`src/rtl/mips_pkg.sv`:
```
// ============================================================================
// Module : mips_pkg
// Brief  : Shared ALU opcode constants and multiply/divide FSM state type.
// Rev    : 1.0  initial release
// ============================================================================
`default_nettype none

package mips_pkg;

    localparam logic [5:0] OP_MFHI  = 6'h10;
    localparam logic [5:0] OP_MTHI  = 6'h11;
    localparam logic [5:0] OP_MFLO  = 6'h12;
    localparam logic [5:0] OP_MTLO  = 6'h13;
    localparam logic [5:0] OP_MULT  = 6'h18;
    localparam logic [5:0] OP_MULTU = 6'h19;
    localparam logic [5:0] OP_DIV   = 6'h1A;
    localparam logic [5:0] OP_DIVU  = 6'h1B;

    typedef enum logic [1:0] {
        IDLE = 2'd0,
        MUL  = 2'd1,
        DIV  = 2'd2,
        FIN  = 2'd3
    } mdu_state_t;

endpackage

`default_nettype wire

```
`src/rtl/mdu_div_step.sv`:
```
// ============================================================================
// Module : mdu_div_step
// Brief  : One restoring-divide step: shift in a dividend bit, trial-subtract
//          the divisor, keep or restore the partial remainder.
// Rev    : 1.0  initial release
// ============================================================================
`default_nettype none

module mdu_div_step #(
    parameter int WIDTH = 32
) (
    input  logic [WIDTH-1:0] rem_i,
    input  logic             dvd_bit_i,
    input  logic [WIDTH-1:0] dvsr_i,
    output logic [WIDTH-1:0] rem_o,
    output logic             q_bit_o
);

    logic [WIDTH:0] w_shift;
    logic [WIDTH:0] w_diff;

    // rem < divisor keeps the trial difference inside WIDTH+1 signed bits
    assign w_shift = {rem_i, dvd_bit_i};
    assign w_diff  = w_shift - {1'b0, dvsr_i};

    assign q_bit_o = ~w_diff[WIDTH];
    assign rem_o   = w_diff[WIDTH] ? w_shift[WIDTH-1:0] : w_diff[WIDTH-1:0];

endmodule

`default_nettype wire

```
`src/rtl/mdu_hilo.sv`:
```
// ============================================================================
// Module : mdu_hilo
// Brief  : Iterative multiply/divide unit owning the HI/LO registers.
//          Define MDU_FAST_MULT_EN for a single-cycle combinational multiply.
// Rev    : 1.0  initial release
// ============================================================================
`default_nettype none

module mdu_hilo
    import mips_pkg::*;
#(
    parameter int WIDTH = 32,
    parameter int CNT_W = 6
) (
    input  logic             clk,
    input  logic             rst,
    input  logic             start,
    input  logic [5:0]       alu_op,
    input  logic [WIDTH-1:0] rs_val,
    input  logic [WIDTH-1:0] rt_val,
    output logic             busy,
    output logic             done,
    output logic [WIDTH-1:0] hi,
    output logic [WIDTH-1:0] lo
);

    localparam logic [CNT_W-1:0] C_LAST = CNT_W'(WIDTH - 1);

    mdu_state_t         state_q, state_d;
    logic [CNT_W-1:0]   cnt_q, cnt_d;
    logic [WIDTH-1:0]   a_q, a_d, b_q, b_d, dvd_q, dvd_d;
    logic [2*WIDTH-1:0] p_q, p_d;
    logic               neg_q, neg_d, rneg_q, rneg_d, div_q, div_d;
    logic [WIDTH-1:0]   hi_q, hi_d, lo_q, lo_d;
    logic               done_q, done_d;

    logic               w_signed, w_a_neg, w_b_neg, w_is_div;
    logic [WIDTH-1:0]   w_a_mag, w_b_mag, w_addend, w_rem_nxt, w_quo, w_rem;
    logic [WIDTH:0]     w_mul_sum;
    logic               w_qbit;
    logic [2*WIDTH-1:0] w_prod_mag, w_prod_fix;
    logic [WIDTH-1:0]   w_quo_fix, w_rem_fix;

    assign w_signed = (alu_op == OP_MULT) || (alu_op == OP_DIV);
    assign w_is_div = (alu_op == OP_DIV) || (alu_op == OP_DIVU);
    assign w_a_neg  = w_signed & rs_val[WIDTH-1];
    assign w_b_neg  = w_signed & rt_val[WIDTH-1];
    assign w_a_mag  = w_a_neg ? -rs_val : rs_val;
    assign w_b_mag  = w_b_neg ? -rt_val : rt_val;

    // Multiply: upper half accumulates, lower half shifts the multiplier out
    assign w_addend  = p_q[0] ? a_q : '0;
    assign w_mul_sum = {1'b0, p_q[2*WIDTH-1:WIDTH]} + {1'b0, w_addend};

    mdu_div_step #(.WIDTH(WIDTH)) u_div_step (
        .rem_i     (p_q[2*WIDTH-1:WIDTH]),
        .dvd_bit_i (p_q[WIDTH-1]),
        .dvsr_i    (b_q),
        .rem_o     (w_rem_nxt),
        .q_bit_o   (w_qbit)
    );

`ifdef MDU_FAST_MULT_EN
    assign w_prod_mag = {{WIDTH{1'b0}}, a_q} * {{WIDTH{1'b0}}, b_q};
    assign busy       = (state_q == MUL) || (state_q == DIV) || ((state_q == FIN) && div_q);
`else
    assign w_prod_mag = p_q;
    assign busy       = (state_q != IDLE);
`endif

    assign w_prod_fix = neg_q ? -w_prod_mag : w_prod_mag;
    assign w_quo      = p_q[WIDTH-1:0];
    assign w_rem      = p_q[2*WIDTH-1:WIDTH];
    assign w_quo_fix  = neg_q  ? -w_quo : w_quo;
    assign w_rem_fix  = rneg_q ? -w_rem : w_rem;

    always_comb begin
        state_d = state_q;
        cnt_d   = cnt_q;
        a_d     = a_q;
        b_d     = b_q;
        dvd_d   = dvd_q;
        p_d     = p_q;
        neg_d   = neg_q;
        rneg_d  = rneg_q;
        div_d   = div_q;
        hi_d    = hi_q;
        lo_d    = lo_q;
        done_d  = 1'b0;
        unique case (state_q)
            IDLE: begin
                if (start) begin
                    case (alu_op)
                        OP_MTHI: hi_d = rs_val;
                        OP_MTLO: lo_d = rs_val;
                        OP_MULT, OP_MULTU, OP_DIV, OP_DIVU: begin
                            a_d    = w_a_mag;
                            b_d    = w_b_mag;
                            dvd_d  = rs_val;
                            neg_d  = w_a_neg ^ w_b_neg;
                            rneg_d = w_a_neg;
                            div_d  = w_is_div;
                            cnt_d  = '0;
                            p_d    = {{WIDTH{1'b0}}, (w_is_div ? w_a_mag : w_b_mag)};
`ifdef MDU_FAST_MULT_EN
                            state_d = w_is_div ? DIV : FIN;
`else
                            state_d = w_is_div ? DIV : MUL;
`endif
                        end
                        default: ;
                    endcase
                end
            end
            MUL: begin
                p_d   = {w_mul_sum, p_q[WIDTH-1:1]};
                cnt_d = cnt_q + CNT_W'(1);
                if (cnt_q == C_LAST) state_d = FIN;
            end
            DIV: begin
                p_d   = {w_rem_nxt, p_q[WIDTH-2:0], w_qbit};
                cnt_d = cnt_q + CNT_W'(1);
                if (cnt_q == C_LAST) state_d = FIN;
            end
            FIN: begin
                done_d  = 1'b1;
                state_d = IDLE;
                if (!div_q) begin
                    {hi_d, lo_d} = w_prod_fix;
                end else if (b_q == '0) begin
                    // Divide by zero reports the untouched dividend in HI
                    lo_d = '1;
                    hi_d = dvd_q;
                end else begin
                    lo_d = w_quo_fix;
                    hi_d = w_rem_fix;
                end
            end
            default: state_d = IDLE;
        endcase
    end

    always_ff @(posedge clk or posedge rst) begin
        if (rst) begin
            state_q <= IDLE;
            cnt_q   <= '0;
            a_q     <= '0;
            b_q     <= '0;
            dvd_q   <= '0;
            p_q     <= '0;
            neg_q   <= 1'b0;
            rneg_q  <= 1'b0;
            div_q   <= 1'b0;
            hi_q    <= '0;
            lo_q    <= '0;
            done_q  <= 1'b0;
        end else begin
            state_q <= state_d;
            cnt_q   <= cnt_d;
            a_q     <= a_d;
            b_q     <= b_d;
            dvd_q   <= dvd_d;
            p_q     <= p_d;
            neg_q   <= neg_d;
            rneg_q  <= rneg_d;
            div_q   <= div_d;
            hi_q    <= hi_d;
            lo_q    <= lo_d;
            done_q  <= done_d;
        end
    end

    assign hi   = hi_q;
    assign lo   = lo_q;
    assign done = done_q;

endmodule

`default_nettype wire

```
`config.mk`:
```
export PLATFORM = ihp-sg13g2
export DESIGN_NAME = mdu_hilo
export DESIGN_NICKNAME = d
export VERILOG_FILES = /design/src/rtl/mips_pkg.sv /design/src/rtl/mdu_div_step.sv /design/src/rtl/mdu_hilo.sv
export SDC_FILE = /design/constraint.sdc
export NUM_CORES = 1
export LEC_CHECK = 0
export ABC_AREA = 1
export BUFFER_PORTS_ARGS = -buffer_cell sg13g2_buf_2
export CAP_MARGIN = 20
export CORE_UTILIZATION = 65
export DETAILED_ROUTE_END_ITERATION = 10
export PLACE_DENSITY_LB_ADDON = 0.05
export REMOVE_ABC_BUFFERS = 1
export SETUP_SLACK_MARGIN = 0.2
export SLEW_MARGIN = 20
export SYNTH_ARGS = -nofsm -noshare
export SYNTH_HDL_FRONTEND = slang
export SYNTH_SLANG_ARGS = --single-unit
```
`constraint.sdc`:
```
create_clock -name clk -period 10.43 [get_ports clk]
set_input_delay 0.5215 -clock clk [delete_from_list [all_inputs] [get_ports clk]]
set_output_delay 0.5215 -clock clk [all_outputs]
set_load 0.02 [all_outputs]
```
==> impl_metrics.csv, run 1 <==
group,metric,value,unit
clock_tree,htree_levels,3,
floorplanning,io_pins,139,
clock_tree,cts_tree,"built",
layout,final_core_util,0.7065,
drt,wire_per_inst,31.40,um
placement,placed_area,32940,sq um
power,total_power,4.948,mW
floorplanning,rows,58,
placement,io_buffers,138,
timing,drv_fanout,0,
drt,dr.pass1.iters,6,
floorplanning,start_util,0.6664,
clock_tree,cts_root_buf,"buf_8",
critical_path,max_stage_delay,260,ps
global_route,antenna_found_initial,0,
global_route,grtUsagemetal2,0.3728,
clock_tree,cts-hold-fix-buffers,0,
drt,wl,85230,um
floorplanning,core-area,49040,sq um
power,total_leakage_power,1101,nW
run,cap_violations,0,
layout,post-route-cell-area,34650,sq um
layout,nets,2786,
timing,clock_skew,9.213,ps
drt,drtAntennaViolNets,0,
timing,fmax,247.3,MHz
min_path,hp-class,"register to register",
synthesis,ys_types,35,
clock_tree,clk_pin_slew,30,ps
timing,fin_ws,6386,ps
layout,drive_gt1_frac,0.1113,
global_route,busiest_layer,"Metal2",
critical_path,crit_arrival,4220,ps
global_route,grt_pass1_wl,128200,um
critical_path,worstSetupStartpointType,"register",
floorplanning,die_y,259.2,um
timing,final-max-slew-violation-count,0,
synthesis,synth.most_common_cell,"nand2_1",
layout,areaGrowthSynthToFinish,6.024,%
layout,stdcell_count,2714,
timing,tightestPinTransition,530.6,ps
clock_tree,clk_latency,300,ps
critical_path,cp_max_fo,8,
timing,period_share,0.3877,
synthesis,synthTopCellsByArea,"dfrbpq_1 35%, a21oi_1 8.2%, nand2_1 7.0%, o21ai_1 6.2%, nor2_1 5.6%",
global_route,use_metal3,0.2746,
timing,grt_setup_unrepaired,"false",
global_route,use_metal4,0.01141,
timing,hold_ws,301.7,ps
synthesis,avgSynthCellArea,13.01,sq um
timing,setup_violations,0,
drt,vias_per_cell,6.898,
synthesis,synth_top_area_frac,0.3523,
clock_tree,cts_resized,0,
power,powerDensity,142.8,nW/um^2
synthesis,synth-main-ff-cell,"dfrbpq_1",
drt,vias,18722,
placement,dpl.cell_count,2672,
timing,max_slew_margin,0.7884,
drt,drtIter0Drc,1515,
placement,dpl.hpwl,69580,um
synthesis,syn-cell-area,32680,sq um
global_route,grt_usage,0.1621,
placement,globalplace.congestion,0.5703,
drt,route.detailed.drc,0,
timing,hold_viol_final,0,
synthesis,ys_seq_area_frac,0.3523,
synthesis,yosys_warnings,1,
layout,n_antenna_cell,0,
clock_tree,cts_buffers,39,
global_route,grt_overflow,0,
global_route,grt_max_degree,9,
floorplanning,dieArea,67200,sq um
outcome,status,"finished clean",
floorplanning,die_w,259.2,um
global_route,first_global_vias,17987,
clock_tree,postCtsSetupRepairBufs,0,
critical_path,critPathRequiredTime,10600,ps
power,worst_ir_drop_vdd,3419,uV
timing,finalSetupTns,0,ps
clock_tree,cts_num_sinks,235,
clock_tree,cts.path.max_buffers,3,
synthesis,ys_ff_latch,235,
critical_path,worstSetupPathType,"register to register",
timing,fin_crit,4044,ps
placement,place_ws,6455,ps
floorplanning,nWellTaps,0,
critical_path,endpoint_kind,"register",
synthesis,syn_inst,2511,
critical_path,worst_path_most_repeated_cell,"nand2_1",
critical_path,cp_slowest_cell,"dfrbpq_1",
synthesis,ys_top_cells_by_count,"317 x nand2_1, 297 x a21oi_1, 250 x nor2_1",
synthesis,yosys.area.top_type,"dfrbpq_1",
-- worst max-delay path, delay by kind of cell, from the launching register on --
kind | cells | cell delay [ps]
buffers and inverters | 5 | 800
AO/OA/AOI/OAI | 3 | 250
AND/OR/NAND/NOR | 35 | 2620
flip-flops | 1 | 260
-- registers in the layout, summed over array words and instances, names as in the netlist, 2 cells and up --
register,count
hi,32
dvd_q,31
state_q,2
p_q,64
a_q,32
cnt_q,6
b_q,32
lo,32
-- worst paths after layout --
path                             to     start  slack [ps]  cells past startpoint
max reg2reg                 p_q[46]   p_q[32]        6390                     43
min in group asynchronous    lo[27]       rst         510                      2
min                        cnt_q[3]  cnt_q[3]         300                      2
min reg2reg                cnt_q[3]  cnt_q[3]         300                      2
max                         p_q[46]   p_q[32]        6390                     43
max in group asynchronous    hi[10]       rst        7890                     10
-- placed cells by master, fill, tap and decap left out, types with 97 or more instances in the layout --
| master | n |
|---|---|
| a21oi_1 | 297 |
| dfrbpq_1 | 235 |
| nand3_1 | 148 |
| inv_1 | 218 |
| o21ai_1 | 222 |
| nand2b_1 | 97 |
| a22oi_1 | 105 |
| nand2_1 | 317 |
| buf_2 | 138 |
| nor2_1 | 250 |
| xnor2_1 | 108 |
| buf_1 | 227 |
-- layer usage --
layer / wire [um] / up-vias
Metal5: 186 / -
Metal4: 6316 / 34
Metal3: 40370 / 957
Metal2: 38360 / 8796
Metal1: - / 8935
-- report_power, final --
part	total (mW)	internal, mW	switching [mW]
clock network	0.811	0.522	0.288
registers	2.13	1.83	0.298
logic	2.01	0.729	1.28
total	4.95	3.09	1.86
-- final cells by class --
cell class	count	area, sq um
repair buffers	365	2899
fillers	2421	14390
multi-input cells	1819	17010
inverters	253	1515
flip-flops and latches	235	11510
clock buffers	42	1709
-- cell families (layout without fill, tap and decap cells) --
family / count (synthesis) / count (layout) / synth area share
and+or+nand+nor: 1022 / 1022 / 0.2650
AOI/OAI and AO/OA: 672 / 672 / 0.1999
buffers and inverters: 457 / 660 / 0.1272
DFF: 235 / 235 / 0.3523
xor gates and xnor gates: 125 / 125 / 0.05553
Note: power is estimated with default switching activity, not from simulation.
==> inputs of run 2 (changes only) <==
- CORE_UTILIZATION: 65 -> 62
- clock period: 10.43 -> 3.85 ns (I/O delays scaled with it)
==> impl_metrics.csv, run 2 (same netlist as run 1, synthesis figures left out) <==
group,metric,value,unit
clock_tree,clk_latency,300,ps
critical_path,worstSetupStartpointType,"register",
clock_tree,clk_pin_slew,30,ps
clock_tree,cts-hold-fix-buffers,0,
placement,placed_area,33070,sq um
global_route,grt_pass1_wl,130200,um
layout,areaGrowthSynthToFinish,9.089,%
power,p_switching,5.218,mW
power,worst_ir_drop_vdd,13160,uV
timing,period_share,0.9312,
timing,hold_viol_final,0,
drt,wl,88980,um
global_route,first_global_vias,18120,
power,p_seq_frac,0.418,
layout,post-route-cell-area,35650,sq um
drt,dr.pass1.iters,5,
drt,drtAntennaViolNets,0,
layout,layout_common_cells,"302 x buf_1, 295 x nand2_1, 284 x a21oi_1, 246 x nor2_1, 229 x dfrbpq_1",
critical_path,cp_max_fo,8,
power,powerDensity,388.7,nW/um^2
timing,fin_ws,264.7,ps
layout,largest_reg_flops,64,
critical_path,worstSetupPathType,"register to register",
floorplanning,dieArea,70000,sq um
layout,top_register,"p_q",
power,total_power,13.86,mW
critical_path,cp_slowest_cell,"dfrbpq_2",
timing,setup_violations,0,
power,p_clk_frac,0.159,
clock_tree,htree_levels,3,
layout,layout_commonest_cell,"buf_1",
outcome,status,"finished clean",
power,switching_share,0.3766,
run,cap_violations,0,
power,p_int,8.638,mW
power,total_leakage_power,1208,nW
global_route,grt_max_degree,9,
floorplanning,die_w,264.6,um
critical_path,crit_arrival,3770,ps
layout,drive_gt1_frac,0.1307,
timing,fin_crit,3585,ps
placement,globalplace.congestion,0.5603,
clock_tree,cts_num_sinks,235,
floorplanning,die_y,264.6,um
drt,route.detailed.drc,0,
layout,nets,2879,
clock_tree,cts_tree,"built",
power,comb_power_share,0.422,
clock_tree,cts_root_buf,"buf_8",
placement,io_buffers,138,
layout,stdcell_count,2807,
drt,vias,19317,
min_path,hp-class,"input port to register",
critical_path,endpoint_kind,"register",
timing,grt_setup_unrepaired,"true",
floorplanning,start_util,0.6293,
drt,vias_per_cell,6.882,
timing,finalSetupTns,0,ps
drt,drtIter0Drc,1691,
placement,dpl.cell_count,2686,
timing,tightestPinTransition,693.4,ps
floorplanning,io_pins,139,
timing,max_slew_margin,0.7234,
timing,final-max-slew-violation-count,0,
global_route,grt_overflow,0,
floorplanning,nWellTaps,0,
clock_tree,cts_buffers,39,
timing,clock_skew,7.010,ps
drt,wire_per_inst,31.70,um
clock_tree,cts.path.max_buffers,3,
placement,place_ws,99.20,ps
layout,n_antenna_cell,0,
global_route,grt_usage,0.1609,
floorplanning,rows,60,
floorplanning,core-area,51930,sq um
global_route,antenna_found_initial,0,
critical_path,worst_path_most_repeated_cell,"nand3_1",
timing,fmax,278.9,MHz
critical_path,critPathRequiredTime,4030,ps
critical_path,max_stage_delay,250,ps
placement,dpl.hpwl,70690,um
timing,drv_fanout,0,
-- run 2: changes by cell type in the layout (fill, tap and decap cells not counted), sizes merged --
cell	change
buf	+93
-- run 2: area by class of cell --
class	instances	area [sq um]
multi-input cells	1819	17180
fillers	2684	16280
flip-flops and latches	235	11520
repair buffers	458	3716
clock buffers	42	1709
inverters	253	1517
-- run 2: final timing paths --
check / slack [ps] / from / endpoint / cells past startpoint
min reg2reg: 280 / cnt_q[4] / cnt_q[4] / 2
max in group asynchronous: 2420 / rst / p_q[8] / 6
max: 260 / p_q[0] / p_q[62] / 34
min: 110 / rs_val[1] / dvd_q[1] / 3
max reg2reg: 260 / p_q[0] / p_q[62] / 34
min in group asynchronous: 430 / rst / lo[16] / 3
-- run 2: what timing repair did --
| item | CTS | global route |
|---|---|---|
| endpoints found under the hold margin | 0 | 0 |
| pin swaps | 0 | 28 |
| setup buffers | 0 | 79 |
| setup endpoints to repair | 3 | 68 |
| gates resized for setup | 1 | 67 |
-- run 2: per-stage QoR --
step,util,hold slack [ps]
after floorplan,-,264.6
after global placement,0.6368,274.6
after detailed placement,0.6368,278.9
after CTS,0.6697,80.98
after global routing,0.6865,90.00
final,0.6865,107.9
-- run 2: metal layers --
metal	global-route usage	vias to the layer above	wire, um
Metal1	-	9140	-
Metal2	0.3640	9054	39620
Metal3	0.2801	1090	42010
Metal4	0.007139	33	7124
Metal5	0	-	231
-- run 2: power by group through the flow --
| stage | combinational (mW) | clock [mW] | sequential (mW) |
|---|---|---|---|
| global placement | 5.16 | 0 | 5.77 |
| detailed placement | 5.31 | 0 | 5.79 |
| global route | 6.39 | 2.28 | 5.89 |
| finish | 5.85 | 2.21 | 5.80 |
| floorplan | 3.58 | 0 | 5.74 |
| CTS | 5.35 | 2.19 | 5.77 |
-- run 2: worst max-delay path: cells and delay by family (launching register included) --
kind | cells | cell delay, ps
simple gates | 29 | 2630
buf+inv | 4 | 360
flops | 1 | 250
compound gates | 1 | 220
==> inputs of run 3 (changes only) <==
- CAP_MARGIN: 20 -> 30
- CORE_UTILIZATION: 62 -> 50
- SLEW_MARGIN: 20 -> not set
==> impl_metrics.csv, run 3 (same netlist as run 1, synthesis figures left out) <==
group,metric,value,unit
outcome,status,"finished clean",
clock_tree,cts_root_buf,"buf_8",
clock_tree,cts_num_sinks,235,
placement,placed_area,33040,sq um
timing,tightestPinTransition,688.7,ps
global_route,grt_pass1_wl,132500,um
floorplanning,nWellTaps,0,
power,switching_share,0.3742,
power,p_int,8.650,mW
critical_path,worstSetupStartpointType,"register",
global_route,grt_max_degree,9,
placement,place_ws,-30.05,ps
drt,vias_per_cell,6.646,
power,p_clk_frac,0.160,
layout,layout_commonest_cell,"buf_1",
drt,vias,18934,
power,powerDensity,381.7,nW/um^2
timing,hold_viol_final,0,
placement,dpl.hpwl,73670,um
timing,fin_ws,94.84,ps
critical_path,worstSetupPathType,"register to register",
run,cap_violations,0,
power,worst_ir_drop_vdd,9123,uV
critical_path,max_stage_delay,250,ps
floorplanning,core-area,64670,sq um
drt,wire_per_inst,31.99,um
layout,n_antenna_cell,0,
critical_path,worst_path_most_repeated_cell,"buf_1",
global_route,antenna_found_initial,0,
power,total_leakage_power,1948,nW
drt,dr.pass1.iters,5,
layout,post-route-cell-area,36220,sq um
global_route,grt_usage,0.1361,
global_route,first_global_vias,18032,
critical_path,cp_slowest_cell,"dfrbpq_2",
critical_path,r2r_cells,43,
floorplanning,die_y,290.7,um
critical_path,endpoint_kind,"register",
layout,nets,2921,
timing,drv_fanout,0,
timing,grt_setup_unrepaired,"true",
layout,top_register,"p_q",
clock_tree,clk_latency,310,ps
critical_path,worstReg2RegStart,"p_q[0]",
clock_tree,cts.path.max_buffers,3,
timing,fin_crit,3755,ps
floorplanning,dieArea,84480,sq um
clock_tree,htree_levels,3,
floorplanning,io_pins,139,
drt,drtIter0Drc,1268,
power,p_seq_frac,0.418,
layout,largest_reg_flops,64,
timing,period_share,0.9754,
critical_path,regToRegSetupSlack,90,ps
critical_path,cp_max_fo,3,
critical_path,critPathRequiredTime,4030,ps
clock_tree,clk_pin_slew,30,ps
power,comb_power_share,0.422,
clock_tree,cts-hold-fix-buffers,0,
layout,layout_common_cells,"329 x buf_1, 297 x nand2_1, 261 x a21oi_1, 241 x nor2_1, 228 x dfrbpq_1",
drt,drtAntennaViolNets,0,
timing,fmax,266.3,MHz
timing,max_slew_margin,0.7253,
min_path,hp-class,"input port to register",
clock_tree,cts_tree,"built",
placement,globalplace.congestion,0.5219,
global_route,grt_overflow,0,
floorplanning,rows,67,
floorplanning,die_w,290.7,um
drt,route.detailed.drc,0,
placement,io_buffers,138,
drt,wl,91150,um
critical_path,r2r-end,"p_q[50]",
min_path,hold_depth,3,
critical_path,startpoint,"p_q[0]",
timing,clock_skew,16.97,ps
clock_tree,cts_buffers,39,
layout,drive_gt1_frac,0.1443,
critical_path,crit_arrival,3930,ps
power,p_switching,5.173,mW
timing,final-max-slew-violation-count,0,
timing,setup_violations,0,
min_path,hp-start,"rt_val[31]",
floorplanning,start_util,0.5053,
min_path,hold_end,"b_q[31]",
layout,areaGrowthSynthToFinish,10.85,%
-- run 3: worst max path at each step --
stage / endpoint / slack [ps]
final: p_q[50] / 90
after floorplan: a_q[0] / -530
after global routing: p_q[50] / -170
after detailed placement: p_q[30] / -30
after global placement: p_q[31] / 40
after CTS: p_q[62] / 220
-- run 3: per-layer routing --
| metal | GRT usage | routed length [um] | part of all wire | vias to the layer above |
|---|---|---|---|---|
| Metal3 | 0.2410 | 43980 | 0.48 | 684 |
| Metal2 | 0.3066 | 42300 | 0.46 | 9015 |
| Metal4 | 0.002076 | 4530 | 0.050 | 35 |
| Metal5 | 0 | 331 | 0.0036 | - |
| Metal1 | - | - | - | 9200 |
-- run 3: repair_timing --
action	in CTS	in global routing
endpoints found under the setup margin	13	75
pin swaps	0	49
setup buffers	0	126
gates cloned	0	0
gates resized for setup	7	109
-- run 3: critical path, delay by kind of cell (launching register included) --
kind / cells / cell delay, ps
compound gates: 2 / 230
simple gates: 20 / 1620
flops: 1 / 250
buf+inv: 21 / 1520
-- run 3: final cells by class --
cell class | count | area (sq um)
Multi-Input combinational cell | 1819 | 17330
Inverter | 253 | 1515
Timing Repair Buffer | 500 | 4144
Clock buffer | 42 | 1709
Fill cell | 3816 | 28450
Sequential cell | 235 | 11530
-- run 3: through the flow --
| stage | cells | util | hold WS (ps) | total power [mW] | TNS [ps] |
|---|---|---|---|---|---|
| final | 2849 | 0.5601 | 93.02 | 13.83 | 0 |
| after global routing | 2849 | 0.5601 | 67.28 | 14.59 | -267.5 |
| after CTS | 2723 | 0.5375 | 60.87 | 13.33 | 0 |
| after detailed placement | 2681 | 0.5109 | 279.8 | 11.10 | -44.51 |
| after global placement | 2681 | 0.5109 | 276.2 | 11.02 | 0 |
| after floorplan | 2307 | - | 264.6 | 9.320 | -123480 |
-- run 3: power by group through the flow --
stage	logic, mW	registers [mW]	clock network (mW)
global placement	5.24	5.78	0
floorplan	3.58	5.74	0
detailed placement	5.32	5.78	0
CTS	5.36	5.77	2.20
global route	6.40	5.89	2.30
finish	5.84	5.78	2.21
